--- src/rtl/spi_fl_seq_pkg.sv ---
// Shared types and constants for the SPI flash command sequencer.
// Op codes, SPI opcodes, master commtype encodings and FSM state types.
package spi_fl_seq_pkg;

   typedef enum logic [1:0] {
      OP_READ    = 2'd0,
      OP_PROGRAM = 2'd1,
      OP_ERASE   = 2'd2,
      OP_RDSTAT  = 2'd3
   } op_e;

   localparam logic [7:0] CMD_WREN = 8'h06;
   localparam logic [7:0] CMD_READ = 8'h03;
   localparam logic [7:0] CMD_PP   = 8'h02;
   localparam logic [7:0] CMD_SE   = 8'h20;
   localparam logic [7:0] CMD_RDSR = 8'h05;

   localparam logic [2:0] CT_CMD           = 3'b000;
   localparam logic [2:0] CT_CMD_ANS       = 3'b001;
   localparam logic [2:0] CT_CMD_ADDR_ANS  = 3'b010;
   localparam logic [2:0] CT_CMD_ADDR_DATA = 3'b100;
   localparam logic [2:0] CT_CMD_ADDR      = 3'b101;
   localparam logic [2:0] CT_IDLE          = 3'b111;

   localparam int WIP_BIT = 24;

   typedef struct packed {
      logic [31:0] data;
      logic [31:0] addr;
      logic [7:0]  cmd;
      logic [2:0]  commtype;
      logic [6:0]  nmiso;
   } xfer_t;

   localparam xfer_t XFER_RST = '{
      data: '0, addr: '0, cmd: '0,
      commtype: CT_IDLE, nmiso: '0
   };

   typedef enum logic [2:0] {
      S_IDLE, S_WREN, S_OP, S_POLL, S_GAP, S_RESP
   } seq_state_e;

   typedef enum logic [1:0] {
      HS_IDLE, HS_REQ, HS_WAIT
   } hs_state_e;

   function automatic xfer_t mk_xfer(
      input logic [7:0]  cmd,
      input logic [2:0]  ct,
      input logic [31:0] addr,
      input logic [31:0] data,
      input logic [6:0]  nmiso
   );
      xfer_t x;
      x.data     = data;
      x.addr     = addr;
      x.cmd      = cmd;
      x.commtype = ct;
      x.nmiso    = nmiso;
      return x;
   endfunction

endpackage

--- src/rtl/spi_fl_xfer_hs.sv ---
// One SPI master transaction: validflag/tready handshake.
// Fields are frozen at start and held until the done pulse.
module spi_fl_xfer_hs
   import spi_fl_seq_pkg::*;
(
   input  logic        clk,
   input  logic        rst,
   input  logic        start,
   input  xfer_t       fields,
   output logic        done,
   output logic [31:0] rdata,
   output logic [31:0] m_data_in,
   output logic [31:0] m_address,
   output logic [7:0]  m_command,
   output logic [2:0]  m_commtype,
   output logic [6:0]  m_nmiso_bits,
   output logic        m_validflag,
   input  logic [31:0] m_data_out,
   input  logic        m_tready
);

   hs_state_e   state_q, state_d;
   xfer_t       fld_q, fld_d;
   logic        vf_q, vf_d;
   logic        done_q, done_d;
   logic [31:0] rdata_q, rdata_d;

   always_comb begin
      state_d = state_q;
      fld_d   = fld_q;
      vf_d    = vf_q;
      done_d  = 1'b0;
      rdata_d = rdata_q;
      unique case (state_q)
         HS_IDLE: begin
            if (start) begin
               fld_d   = fields;
               vf_d    = 1'b1;
               state_d = HS_REQ;
            end
         end
         HS_REQ: begin
            // master has latched the request once tready drops
            if (!m_tready) begin
               vf_d    = 1'b0;
               state_d = HS_WAIT;
            end
         end
         HS_WAIT: begin
            if (m_tready) begin
               done_d  = 1'b1;
               rdata_d = m_data_out;
               state_d = HS_IDLE;
            end
         end
         default: state_d = HS_IDLE;
      endcase
   end

   always_ff @(posedge clk or posedge rst) begin
      if (rst) begin
         state_q <= HS_IDLE;
         fld_q   <= XFER_RST;
         vf_q    <= 1'b0;
         done_q  <= 1'b0;
         rdata_q <= '0;
      end else begin
         state_q <= state_d;
         fld_q   <= fld_d;
         vf_q    <= vf_d;
         done_q  <= done_d;
         rdata_q <= rdata_d;
      end
   end

   assign done         = done_q;
   assign rdata        = rdata_q;
   assign m_data_in    = fld_q.data;
   assign m_address    = fld_q.addr;
   assign m_command    = fld_q.cmd;
   assign m_commtype   = fld_q.commtype;
   assign m_nmiso_bits = fld_q.nmiso;
   assign m_validflag  = vf_q;

endmodule

--- src/rtl/spi_fl_seq.sv ---
// Flash request sequencer: WREN, op, then RDSR polling
// until write-in-progress clears or the poll budget runs out.
module spi_fl_seq
   import spi_fl_seq_pkg::*;
#(
   parameter int POLL_MAX = 1024,
   parameter int POLL_GAP = 16,
   parameter int ADDR_W   = 32
) (
   input  logic              clk,
   input  logic              rst,
   input  logic              req_valid,
   output logic              req_ready,
   input  logic [1:0]        req_op,
   input  logic [ADDR_W-1:0] req_addr,
   input  logic [31:0]       req_wdata,
   output logic              rsp_valid,
   output logic [31:0]       rsp_rdata,
   output logic              rsp_err,
   output logic [31:0]       m_data_in,
   output logic [31:0]       m_address,
   output logic [7:0]        m_command,
   output logic [2:0]        m_commtype,
   output logic [6:0]        m_nmiso_bits,
   output logic [3:0]        m_dummy_cycles,
   output logic              m_validflag,
   input  logic [31:0]       m_data_out,
   input  logic              m_tready
);

   localparam int CW = $clog2(POLL_MAX + 1);
   localparam int GW = (POLL_GAP > 1) ? $clog2(POLL_GAP) : 1;

   seq_state_e  state_q, state_d;
   op_e         op_q, op_d;
   logic [23:0] addr_q, addr_d;
   logic [31:0] wdata_q, wdata_d;
   logic        issued_q, issued_d;
   logic [CW-1:0] poll_q, poll_d, poll_inc;
   logic [GW-1:0] gap_q, gap_d;
   logic [31:0] rdata_q, rdata_d;
   logic        err_q, err_d;

   logic        start, done;
   logic [31:0] xdata, addr24;
   logic [7:0]  status;
   logic        wip;
   xfer_t       fields;
   logic        unused_addr;

   assign unused_addr = ^req_addr[ADDR_W-1:24];
   assign addr24      = {8'h00, addr_q};
   assign status      = xdata[31:24];
   assign wip         = xdata[WIP_BIT];
   assign poll_inc    = poll_q + CW'(1);

   assign start = !issued_q &&
                  (state_q == S_WREN ||
                   state_q == S_OP ||
                   state_q == S_POLL);

   always_comb begin
      fields = mk_xfer(CMD_RDSR, CT_CMD_ANS, '0, '0, 7'd8);
      if (state_q == S_WREN) begin
         fields = mk_xfer(CMD_WREN, CT_CMD, '0, '0, '0);
      end else if (state_q == S_OP) begin
         unique case (op_q)
            OP_READ:
               fields = mk_xfer(CMD_READ, CT_CMD_ADDR_ANS,
                                addr24, '0, 7'd32);
            OP_PROGRAM:
               fields = mk_xfer(CMD_PP, CT_CMD_ADDR_DATA,
                                addr24, wdata_q, '0);
            OP_ERASE:
               fields = mk_xfer(CMD_SE, CT_CMD_ADDR,
                                addr24, '0, '0);
            default:
               fields = mk_xfer(CMD_RDSR, CT_CMD_ANS,
                                '0, '0, 7'd8);
         endcase
      end
   end

   always_comb begin
      state_d  = state_q;
      op_d     = op_q;
      addr_d   = addr_q;
      wdata_d  = wdata_q;
      issued_d = issued_q;
      poll_d   = poll_q;
      gap_d    = gap_q;
      rdata_d  = rdata_q;
      err_d    = err_q;
      if (start) issued_d = 1'b1;
      if (done)  issued_d = 1'b0;
      unique case (state_q)
         S_IDLE: begin
            if (req_valid) begin
               op_d    = op_e'(req_op);
               addr_d  = req_addr[23:0];
               wdata_d = req_wdata;
               state_d = (req_op == OP_PROGRAM ||
                          req_op == OP_ERASE) ? S_WREN : S_OP;
            end
         end
         S_WREN: begin
            if (done) state_d = S_OP;
         end
         S_OP: begin
            if (done) begin
               unique case (op_q)
                  OP_READ: begin
                     rdata_d = xdata;
                     err_d   = 1'b0;
                     state_d = S_RESP;
                  end
                  OP_RDSTAT: begin
                     rdata_d = {24'h0, status};
                     err_d   = 1'b0;
                     state_d = S_RESP;
                  end
                  default: begin
                     poll_d  = '0;
                     state_d = S_POLL;
                  end
               endcase
            end
         end
         S_POLL: begin
            if (done) begin
               poll_d  = poll_inc;
               rdata_d = {24'h0, status};
               if (!wip) begin
                  err_d   = 1'b0;
                  state_d = S_RESP;
               end else if (int'(poll_inc) >= POLL_MAX) begin
                  err_d   = 1'b1;
                  state_d = S_RESP;
               end else begin
                  gap_d   = '0;
                  state_d = S_GAP;
               end
            end
         end
         S_GAP: begin
            // a zero gap still spends this one cycle here
            if (int'(gap_q) >= POLL_GAP - 1) state_d = S_POLL;
            else gap_d = gap_q + GW'(1);
         end
         S_RESP: state_d = S_IDLE;
         default: state_d = S_IDLE;
      endcase
   end

   always_ff @(posedge clk or posedge rst) begin
      if (rst) begin
         state_q  <= S_IDLE;
         op_q     <= OP_READ;
         addr_q   <= '0;
         wdata_q  <= '0;
         issued_q <= 1'b0;
         poll_q   <= '0;
         gap_q    <= '0;
         rdata_q  <= '0;
         err_q    <= 1'b0;
      end else begin
         state_q  <= state_d;
         op_q     <= op_d;
         addr_q   <= addr_d;
         wdata_q  <= wdata_d;
         issued_q <= issued_d;
         poll_q   <= poll_d;
         gap_q    <= gap_d;
         rdata_q  <= rdata_d;
         err_q    <= err_d;
      end
   end

   spi_fl_xfer_hs u_hs (
      .clk          (clk),
      .rst          (rst),
      .start        (start),
      .fields       (fields),
      .done         (done),
      .rdata        (xdata),
      .m_data_in    (m_data_in),
      .m_address    (m_address),
      .m_command    (m_command),
      .m_commtype   (m_commtype),
      .m_nmiso_bits (m_nmiso_bits),
      .m_validflag  (m_validflag),
      .m_data_out   (m_data_out),
      .m_tready     (m_tready)
   );

   assign req_ready      = (state_q == S_IDLE);
   assign rsp_valid      = (state_q == S_RESP);
   assign rsp_rdata      = rdata_q;
   assign rsp_err        = err_q;
   assign m_dummy_cycles = 4'd0;

endmodule

--- config.mk ---
export PLATFORM = asap7
export DESIGN_NAME = spi_fl_seq
export DESIGN_NICKNAME = d
export VERILOG_FILES = /design/src/rtl/spi_fl_seq_pkg.sv /design/src/rtl/spi_fl_xfer_hs.sv /design/src/rtl/spi_fl_seq.sv
export SDC_FILE = /design/constraint.sdc
export NUM_CORES = 1
export LEC_CHECK = 0
export ABC_AREA = 1
export BUFFER_PORTS_ARGS = -buffer_cell BUFx4_ASAP7_75t_R
export CAP_MARGIN = 10
export CORE_ASPECT_RATIO = 0.9
export CORE_MARGIN = 1.5
export CORE_UTILIZATION = 40
export CORNER = WC
export CTS_CLUSTER_DIAMETER = 20
export DETAILED_ROUTE_END_ITERATION = 10
export GPL_ROUTABILITY_DRIVEN = 0
export PLACE_DENSITY = 0.67
export SLEW_MARGIN = 30
export SYNTH_ARGS = -nofsm -noshare
export SYNTH_HDL_FRONTEND = slang
export SYNTH_SLANG_ARGS = --single-unit
--- constraint.sdc ---
# times in ps, capacitances in fF
create_clock -name clk -period 2720 [get_ports clk]
set_clock_uncertainty 5 [all_clocks]
set_input_delay 408 -clock clk [delete_from_list [all_inputs] [get_ports clk]]
set_output_delay 408 -clock clk [all_outputs]
set_load 1 [all_outputs]
==> flow_summary.yaml, run 1 <==
setup_path:
  rrSetupSlack_ps: 2106
  cp.arrival_ps: 496
  startpoint_type: "flip-flop"
  worstReg2RegStart: "state_q[2]"
  critical_path_peak_fanout: 20
  rr_worst_depth: 7
  crit_type: "reg2out"
  worst_ep_required_time_ps: 2307
  reg2reg_to: "u_hs.m_nmiso_bits[3]"
  end_kind: "primary output"
floorplanning:
  die_w_um: 22.80
  io_pins: 224
  rows: 65
  die_h_um: 20.82
  coreArea_sq_um: 346.9
  start_util_pct: 40.68
  die_area_sq_um: 474.6
placement:
  io_buffers: 194
  detailed_place_hpwl_um: 2205
timing:
  max_slew_margin_pct: 32.10
  max_freq_mhz: 1100
  whs_ps: 76.88
  setup_violations: 0
  slew_violations: 0
  final_hold_viol_count: 0
  worst_slew_pin_slew_ps: 217.3
  fin_crit_sh_pct: 33.42
  rsz0062_at_grt: "no"
  tns_ps: 0
  period_needed_ps: 908.9
grt:
  grt_max_degree: 73
  grt_pass1_vias: 9108
  overflow: 0
  grt_pass1_wl_um: 4941
  grtUsageTotal_pct: 7.962
logic_synthesis:
  synth_area_per_cell_sq_um: 0.1437
  synthTopCellsByArea: "DFFASRHQNx1 57%, AO21x1 11%, AND3x1 7.8%"
  yosysSeqAreaShare_pct: 56.69
  synth_top_area_share_pct: 56.69
  synth-compound-area-share_pct: 16.12
  synth_comb_area_leader: "simple AND/OR/NAND/NOR gates"
  yosysWarnings: 1
  netlist_area_sq_um: 141.1
  synthDistinctLibCells: 33
  synth_adder_area_share_pct: 0
  synth-seq-cells: 211
  synth_area_leader_cell: "DFFASRHQNx1"
  synth_cells: 982
  yosys.area_share.simple_pct: 16.81
  synth_xor_area_share_pct: 0.2273
layout:
  fin_util_pct: 51.58
  syn_to_final_growth_pct: 26.80
  num_antenna_cells: 0
  nNetsFinal: 1485
  mostFrequentLayoutCells: "211 x DFFASRHQNx1, 211 x TIEHIx1, 197 x BUFx4"
  drive_gt1_share_pct: 21.80
run:
  drv_cap: 0
route:
  final_antenna_net_count: 0
  via_per_inst: 6.551
  wire_per_inst_um: 2.092
  drt_iter0_markers: 294
  vias: 10020
  totalWireLength_um: 3198
  firstDrtPassIters: 4
  drc: 0
clock_network:
  ctsResizeCount: 0
  clk_latency_ps: 145
  clock-root-buffer: "BUFx4"
  post_cts.repair.setup_buffers: 0
  clockBufferDepth: 3
  cts_hold_buf: 0
  cts_tree: "built"
  cts.sinks: 211
  htreeDepth: 1
  numCtsBuffers: 27
  clk_pin_slew_worst_paths_ps: 23
min_path:
  min_from: "rsp_rdata[31]"
  holdPathEnd: "rsp_rdata[31]"
  whs_path_depth: 1
  hp-class: "reg2reg"
run_status:
  outcome: "complete, no violations"
power:
  power_frac_seq_pct: 40.4
  clkPwrFrac_pct: 20.2
  combinationalPowerShare_pct: 39.4
  powerDensity_nw_per_um2: 1658
  peakVddDrop_v: 0.0005088
  p_leak_nw: 1915
  switchingPower_uw: 99.59
  switching_share_pct: 33.56
  internal_power_uw: 195.2
worst max path at each step:
stage | startpoint | end | slack (ps) | cells past startpoint
global placement | req_valid | wdata_q[10] | 1798 | 4
floorplan | rst | u_hs.m_commtype[0] | 1022 | 1
global route | state_q[1] | req_ready | 1787 | 4
finish | state_q[0] | req_ready | 1811 | 4
detailed placement | rst | u_hs.m_commtype[1] | 1839 | 4
CTS | state_q[0] | req_ready | 1805 | 4
synth_stat cells:
cell type    instances
AND2x2               9
AND3x1             126
AND3x2               5
AND3x4               1
AND4x1               1
AO21x1             185
AO22x1               1
AO32x1               1
AOI211x1             1
AOI21x1              7
BUFx2               63
BUFx3                9
BUFx4f               1
BUFx6f               1
DFFASRHQNx1        211
INVx1              184
INVx2                8
INVx4                1
NAND2x1             19
NAND2x2              6
NAND3x1              4
NOR2x1              55
NOR2x2               3
OA21x2               5
OA22x2               1
OAI21x1             40
OR3x1               28
OR4x1                1
OR4x2                1
TIEHIx1              1
TIELOx1              1
XNOR2x2              1
XOR2x2               1
per-stage QoR:
step	cell area (sq um)	power, mW	worst slack (ps)	std cells
detailed placement	170.5	0.2378	1839	1476
global placement	170.2	0.2365	1798	1474
finish	178.9	0.2967	1811	1529
floorplan	151.2	0.2030	1022	1212
global route	178.9	0.3090	1787	1529
CTS	177.1	0.2979	1805	1521
cell families (layout without fill, tap and decap cells):
group	Yosys count	in the layout
AOI/OAI and AO/OA	241	241
other	2	232
xor gates and xnor gates	2	2
DFF	211	211
and+or+nand+nor	259	259
buffers and inverters	267	454
state kept, by name, summed over array words and instances, names as in the netlist, 3 cells and up:
name / count
gap_q: 4
state_q: 3
addr_q: 24
u_hs.m_commtype: 3
rsp_rdata: 32
wdata_q: 32
u_hs.m_address: 24
poll_q: 11
u_hs.m_command: 4
u_hs.rdata: 32
u_hs.m_data_in: 32
metal layers:
metal / global-route usage, % / share of wire (%) / wire length (um) / vias to the layer above
M7: 0 / 0 / 0 / -
M6: 0 / 0 / 0 / 0
M5: 3.298 / 7.3 / 234 / 0
M4: 2.961 / 12 / 396 / 181
M3: 14.38 / 44 / 1397 / 696
M2: 18.87 / 37 / 1170 / 5463
M1: - / - / - / 3677
area by class of cell:
class	count	area, sq um
well taps	130	3.791
tie cells	232	10.15
fillers	1817	167.9
multi-input cells	502	46.79
clock inverters	2	0.1604
flip-flops and latches	211	79.99
clock buffers	43	6.415
repair buffers	216	22.95
inverters	193	8.690
power by group through the flow:
stage | combinational [mW] | clock [mW] | sequential (mW)
final | 0.117 | 0.0600 | 0.120
after global routing | 0.124 | 0.0633 | 0.122
after CTS | 0.117 | 0.0608 | 0.120
after detailed placement | 0.116 | 0 | 0.121
after global placement | 0.115 | 0 | 0.121
after floorplan | 0.0829 | 0 | 0.120
worst max-delay path: stages (launching register included):
cell and delay [ps]:
DFFASRHQNx1 130, AND2x2 58, NAND2x1 32, INVx2 63
BUFx4 68
Note: power is estimated with default switching activity, not from simulation.
==> run 2: changes to the inputs <==
==> constraint.sdc (replaced) <==
# times in ps, capacitances in fF
create_clock -name clk -period 900 [get_ports clk]
set_clock_uncertainty 5 [all_clocks]
set_input_delay 135 -clock clk [delete_from_list [all_inputs] [get_ports clk]]
set_output_delay 135 -clock clk [all_outputs]
set_load 1 [all_outputs]
==> run 2 against run 1 <==
Net effect:
- first-iteration DRC count shrank 44%
- global-route usage is essentially flat
- sequential share of layout area shrank 0.39 points
- critical path type unchanged
==> flow_summary.yaml, run 2 (same netlist as run 1, synthesis figures left out) <==
layout:
  fillers: 1759
  syn_to_final_growth_pct: 27.92
  mostFrequentLayoutCells: "211 x DFFASRHQNx1, 211 x TIEHIx1, 197 x BUFx4"
  nNetsFinal: 1489
  num_antenna_cells: 0
  stdcell_area_sq_um: 180.5
  fin_util_pct: 52.04
  drive_gt1_share_pct: 22.19
route:
  drc: 0
  vias: 10080
  totalWireLength_um: 3196
  via_per_inst: 6.561
  drt_iter0_markers: 165
  firstDrtPassIters: 4
  wire_per_inst_um: 2.081
  final_antenna_net_count: 0
timing:
  rsz0062_at_grt: "no"
  fin_crit_sh_pct: 74.14
  period_needed_ps: 667.3
  final_hold_viol_count: 0
  max_slew_margin_pct: 33.01
  setup_violations: 0
  tns_ps: 0
  max_freq_mhz: 1499
  slew_violations: 0
  worst_slew_pin_slew_ps: 214.4
  setup_ws_ps: 232.7
setup_path:
  cp.arrival_ps: 527
  rrSetupSlack_ps: 302
  worstReg2RegStart: "state_q[1]"
  critical_path_peak_fanout: 28
  end_kind: "primary output"
  crit_start: "state_q[1]"
  crit_type: "reg2out"
  worst_ep_required_time_ps: 760
  rr_worst_depth: 10
  startpoint_type: "flip-flop"
clock_network:
  numCtsBuffers: 27
  cts_tree: "built"
  clk_latency_ps: 147
  cts_hold_buf: 0
  clk_pin_slew_worst_paths_ps: 23
  ctsResizeCount: 0
  post_cts.repair.setup_buffers: 0
  clockBufferDepth: 3
  htreeDepth: 1
  clock-root-buffer: "BUFx4"
  cts.sinks: 211
floorplanning:
  coreArea_sq_um: 346.9
  rows: 65
  start_util_pct: 40.68
  die_w_um: 22.80
  die_h_um: 20.82
  io_pins: 224
  die_area_sq_um: 474.6
run:
  drv_cap: 0
power:
  peakVddDrop_v: 0.001439
  p_leak_nw: 1959
  powerDensity_nw_per_um2: 5042
grt:
  grt_max_degree: 92
  grtUsageTotal_pct: 8.008
  grt_pass1_wl_um: 4931
  overflow: 0
  grt_pass1_vias: 9149
placement:
  dpl_cell_area_sq_um: 171.9
  detailed_place_hpwl_um: 2221
  io_buffers: 194
  dp_slack_ps: 309.6
min_path:
  min_from: "m_data_out[19]"
  hp-class: "in2reg"
  whs_path_depth: 2
run_status:
  outcome: "complete, no violations"
==> run 2: cell types whose count changed in the layout (fill, tap and decap cells not counted), sizes merged <==
cell / change
INV: +1
BUF: +6
==> run 2: worst paths after layout <==
kind	to
max in group asynchronous	u_hs.m_data_in[6]
min	u_hs.rdata[19]
max	req_ready
max reg2reg	rsp_rdata[6]
min reg2reg	rsp_rdata[31]
min in group asynchronous	addr_q[18]
==> run 2: cell type report <==
class                           instances  area (sq um)  share of cell area (%)
Inverter                              193         8.704                   4.822
Sequential cell                       211         79.99                   44.31
Timing Repair Buffer                  220         23.78                   13.17
Clock inverter                          3        0.2187                  0.1212
Multi-Input combinational cell        502         46.79                   25.92
Tie cell                              232         10.15                   5.622
Tap cell                              130         3.791                   2.100
Clock buffer                           45         7.086                   3.926
==> run 2: critical path, stage by stage (launching register included) <==
cell	delay [ps]
DFFASRHQNx1	127
AND2x2	60
NAND2x1	34
INVx2	77
BUFx4	76
==> run 2: per-stage QoR <==
step           hold WS (ps)  power, mW  instances
6_report              28.49     0.9102       1536
5_1_grt               14.65     0.9475       1536
4_1_cts               2.859     0.9141       1530
3_5_place_dp          76.84     0.7187       1482
3_3_place_gp          77.28     0.7128       1474
2_1_floorplan         74.04     0.6097       1212
==> run 2: power breakdown <==
group          internal [mW]  total (mW)  switching (mW)
clock                  0.117       0.195          0.0771
combinational          0.172       0.354           0.181
sequential             0.316       0.361          0.0453
total                  0.605       0.910           0.303
==> run 2: routing by layer <==
layer  wire (um)  track usage [%]  vias to the layer above
M7             0                0                        -
M6             0                0                        0
M5           194            2.733                        2
M4           402            3.314                      179
M3          1445            15.15                      702
M2          1153            18.33                     5507
M1             -                -                     3688
==> run 3: changes to the inputs <==
--- a/config.mk
+++ b/config.mk
@@ -5,7 +5,7 @@
 export SDC_FILE = /design/constraint.sdc
 export NUM_CORES = 1
 export LEC_CHECK = 0
-export ABC_AREA = 1
+export ABC_AREA = 0
 export BUFFER_PORTS_ARGS = -buffer_cell BUFx4_ASAP7_75t_R
 export CAP_MARGIN = 10
 export CORE_ASPECT_RATIO = 0.9
@@ -15,7 +15,7 @@
 export CTS_CLUSTER_DIAMETER = 20
 export DETAILED_ROUTE_END_ITERATION = 10
 export GPL_ROUTABILITY_DRIVEN = 0
-export PLACE_DENSITY = 0.67
+export PLACE_DENSITY = 0.69
 export SLEW_MARGIN = 30
 export SYNTH_ARGS = -nofsm -noshare
 export SYNTH_HDL_FRONTEND = slang
==> constraint.sdc (replaced) <==
# times in ps, capacitances in fF
create_clock -name clk -period 540 [get_ports clk]
set_clock_uncertainty 5 [all_clocks]
set_input_delay 81 -clock clk [delete_from_list [all_inputs] [get_ports clk]]
set_output_delay 81 -clock clk [all_outputs]
set_load 1 [all_outputs]
==> run 3 against run 2 <==
Net effect:
- sequential power rose by 84%
- critical path depth down 1
- die area about the same
- total power increased by 78%
- routed wire length rose by 0.31%
- hold slack got worse by 18 ps
- first-iteration DRC count up 26%
- register-to-register slack worse by 280 ps
- global-route usage down 0.15 points
- non-clock buffer count grew 177
- critical path type unchanged
==> flow_summary.yaml, run 3 <==
run_status:
  outcome: "complete, no violations"
timing:
  max_slew_margin_pct: 39.73
  max_freq_mhz: 1920
  worst_slew_pin_slew_ps: 192.9
  period_needed_ps: 520.7
  tns_ps: 0
  slew_violations: 0
  fin_crit_sh_pct: 96.43
  rsz0062_at_grt: "no"
  whs_ps: 10.49
  final_hold_viol_count: 0
  setup_violations: 0
run:
  drv_cap: 0
setup_path:
  end_kind: "primary output"
  crit_type: "reg2out"
  worstReg2RegStart: "state_q[1]"
  rrSetupSlack_ps: 27
  startpoint_type: "flip-flop"
  crit_start: "state_q[1]"
  critical_path_peak_fanout: 11
  endpoint: "rsp_valid"
  cp.arrival_ps: 435
  rr_worst_depth: 4
  reg2reg_to: "u_hs.m_data_in[15]"
  worst_ep_required_time_ps: 454
logic_synthesis:
  ys_top_cells_by_count: "211 x DFFASRHQNx1, 120 x INVx1, 120 x NAND2x1"
  synth_adder_area_share_pct: 0
  synth-compound-area-share_pct: 18.31
  async_reset_ff_share_pct: 100.0
  yosys_most_used_dff: "DFFASRHQNx1"
  synth-seq-cells: 211
  synth_xor_area_share_pct: 0.7960
  synthDistinctLibCells: 32
  synth_area_leader_cell: "DFFASRHQNx1"
  synth_cells: 888
  yosys.area_share.simple_pct: 13.78
  netlist_area_sq_um: 141.0
  yosysMostFrequentCell: "DFFASRHQNx1"
  yosysWarnings: 1
  synth_comb_area_leader: "compound AO/OA/AOI/OAI gates"
  synth_top_area_share_pct: 56.71
  synthTopCellsByArea: "DFFASRHQNx1 57%, NAND2x1 7.4%, OA21x2 7.2%"
  synth_area_per_cell_sq_um: 0.1588
  yosysSeqAreaShare_pct: 56.71
min_path:
  hp-class: "in2reg"
placement:
  io_buffers: 194
  detailed_place_hpwl_um: 2203
power:
  combinationalPowerShare_pct: 38.6
  powerDensity_nw_per_um2: 8592
  internal_power_mw: 1.113
  switchingPower_uw: 508.2
  power_frac_seq_pct: 40.9
  peakVddDrop_v: 0.002427
  p_leak_nw: 1994
  switching_share_pct: 31.30
  clkPwrFrac_pct: 20.5
clock_network:
  clk_latency_ps: 141
  clk_pin_slew_worst_paths_ps: 22
  cts.sinks: 211
  htreeDepth: 1
  clock-root-buffer: "BUFx4"
  numCtsBuffers: 27
  ctsResizeCount: 0
  cts_tree: "built"
  clockBufferDepth: 3
floorplanning:
  rows: 65
  io_pins: 224
  start_util_pct: 40.66
  die_h_um: 20.81
  coreArea_sq_um: 346.9
  die_w_um: 22.79
  die_area_sq_um: 474.4
layout:
  mostFrequentLayoutCells: "211 x DFFASRHQNx1, 211 x TIEHIx1, 197 x BUFx4"
  syn_to_final_growth_pct: 33.96
  nNetsFinal: 1547
  fin_util_pct: 54.47
  fillers: 1650
  num_antenna_cells: 0
  drive_gt1_share_pct: 41.87
route:
  totalWireLength_um: 3206
  vias: 10200
  final_antenna_net_count: 0
  via_per_inst: 6.401
  wire_per_inst_um: 2.011
  firstDrtPassIters: 3
  drc: 0
  drt_iter0_markers: 208
grt:
  grt_pass1_vias: 9237
  grt_pass1_wl_um: 4904
  grt_max_degree: 71
  grtUsageTotal_pct: 7.856
  overflow: 0
run 3: cell types whose count changed after synthesis, sizes merged, moves of 6 or more:
| cell | previous run | this run |
|---|---|---|
| AO21 | 185 | 23 |
| AND3 | 132 | 16 |
| NAND2 | 25 | 123 |
| OA21 | 5 | 99 |
| INV | 193 | 122 |
| NOR2 | 58 | 8 |
| OA211 | 0 | 34 |
| OAI22 | 0 | 32 |
| BUF | 74 | 99 |
| OR2 | 0 | 10 |
| OAI21 | 40 | 33 |
| OR3 | 28 | 35 |
| OR5 | 0 | 6 |
| XOR2 | 1 | 7 |
run 3: worst min path at each step:
| stage | startpoint | endpoint | cells past startpoint |
|---|---|---|---|
| detailed placement | rsp_rdata[14] | rsp_rdata[14] | 1 |
| global route | req_addr[10] | addr_q[10] | 3 |
| CTS | m_data_out[23] | u_hs.rdata[23] | 3 |
| floorplan | rsp_rdata[24] | rsp_rdata[24] | 1 |
| finish | req_addr[20] | addr_q[20] | 3 |
| global placement | rsp_rdata[16] | rsp_rdata[16] | 1 |
run 3: final cells by class:
cell class                 instances  area (sq um)  share of cell area [%]
tap                              130         3.791                   2.006
sequential                       211         79.99                   42.34
tie                              232         10.15                   5.371
clock inverter                     1       0.07290                 0.03859
inverter                         122         5.468                   2.894
timing repair buffer             397         35.59                   18.84
clock buffer                      47         7.480                   3.959
multi-input combinational        454         46.39                   24.56
run 3: cells by family after synthesis:
logic type	after synthesis
flip-flops	211
AND/OR/NAND/NOR	216
XOR/XNOR	7
AO/OA/AOI/OAI	231
buffers and inverters	221
other	2
run 3: what timing repair did:
item	4_1_cts	5_1_grt
hold buffers	113	59
setup endpoints to repair	1	0
setup buffers	2	0
endpoints found under the hold margin	154	60
run 3: worst max-delay path: stages, from the launching register on:
cell	delay, ps
DFFASRHQNx1	147
BUFx2	63
AND3x1	44
BUFx4	39
run 3: power groups by stage:
stage	clock network (mW)	registers [mW]	logic, mW
6_report	0.333	0.664	0.627
5_1_grt	0.349	0.673	0.662
4_1_cts	0.337	0.664	0.624
3_5_place_dp	0	0.671	0.606
3_3_place_gp	0	0.670	0.600
2_1_floorplan	0	0.656	0.478
run 3: routing by layer:
layer / GRT usage, % / routed length (um)
M7: 0 / 0
M6: 0 / 0
M5: 2.159 / 153
M4: 3.067 / 367
M3: 14.98 / 1514
M2: 18.50 / 1170
run 3: stage by stage:
step           setup slack, ps  power, mW  cell area (sq um)  cells
6_report                 19.28      1.623              188.9   1594
4_1_cts                  16.04      1.624              184.6   1535
3_3_place_gp             46.00      1.270              168.7   1372
2_1_floorplan            22.55      1.134              151.1   1118
3_5_place_dp             43.34      1.278              168.7   1372
5_1_grt                  2.746      1.684              188.9   1594
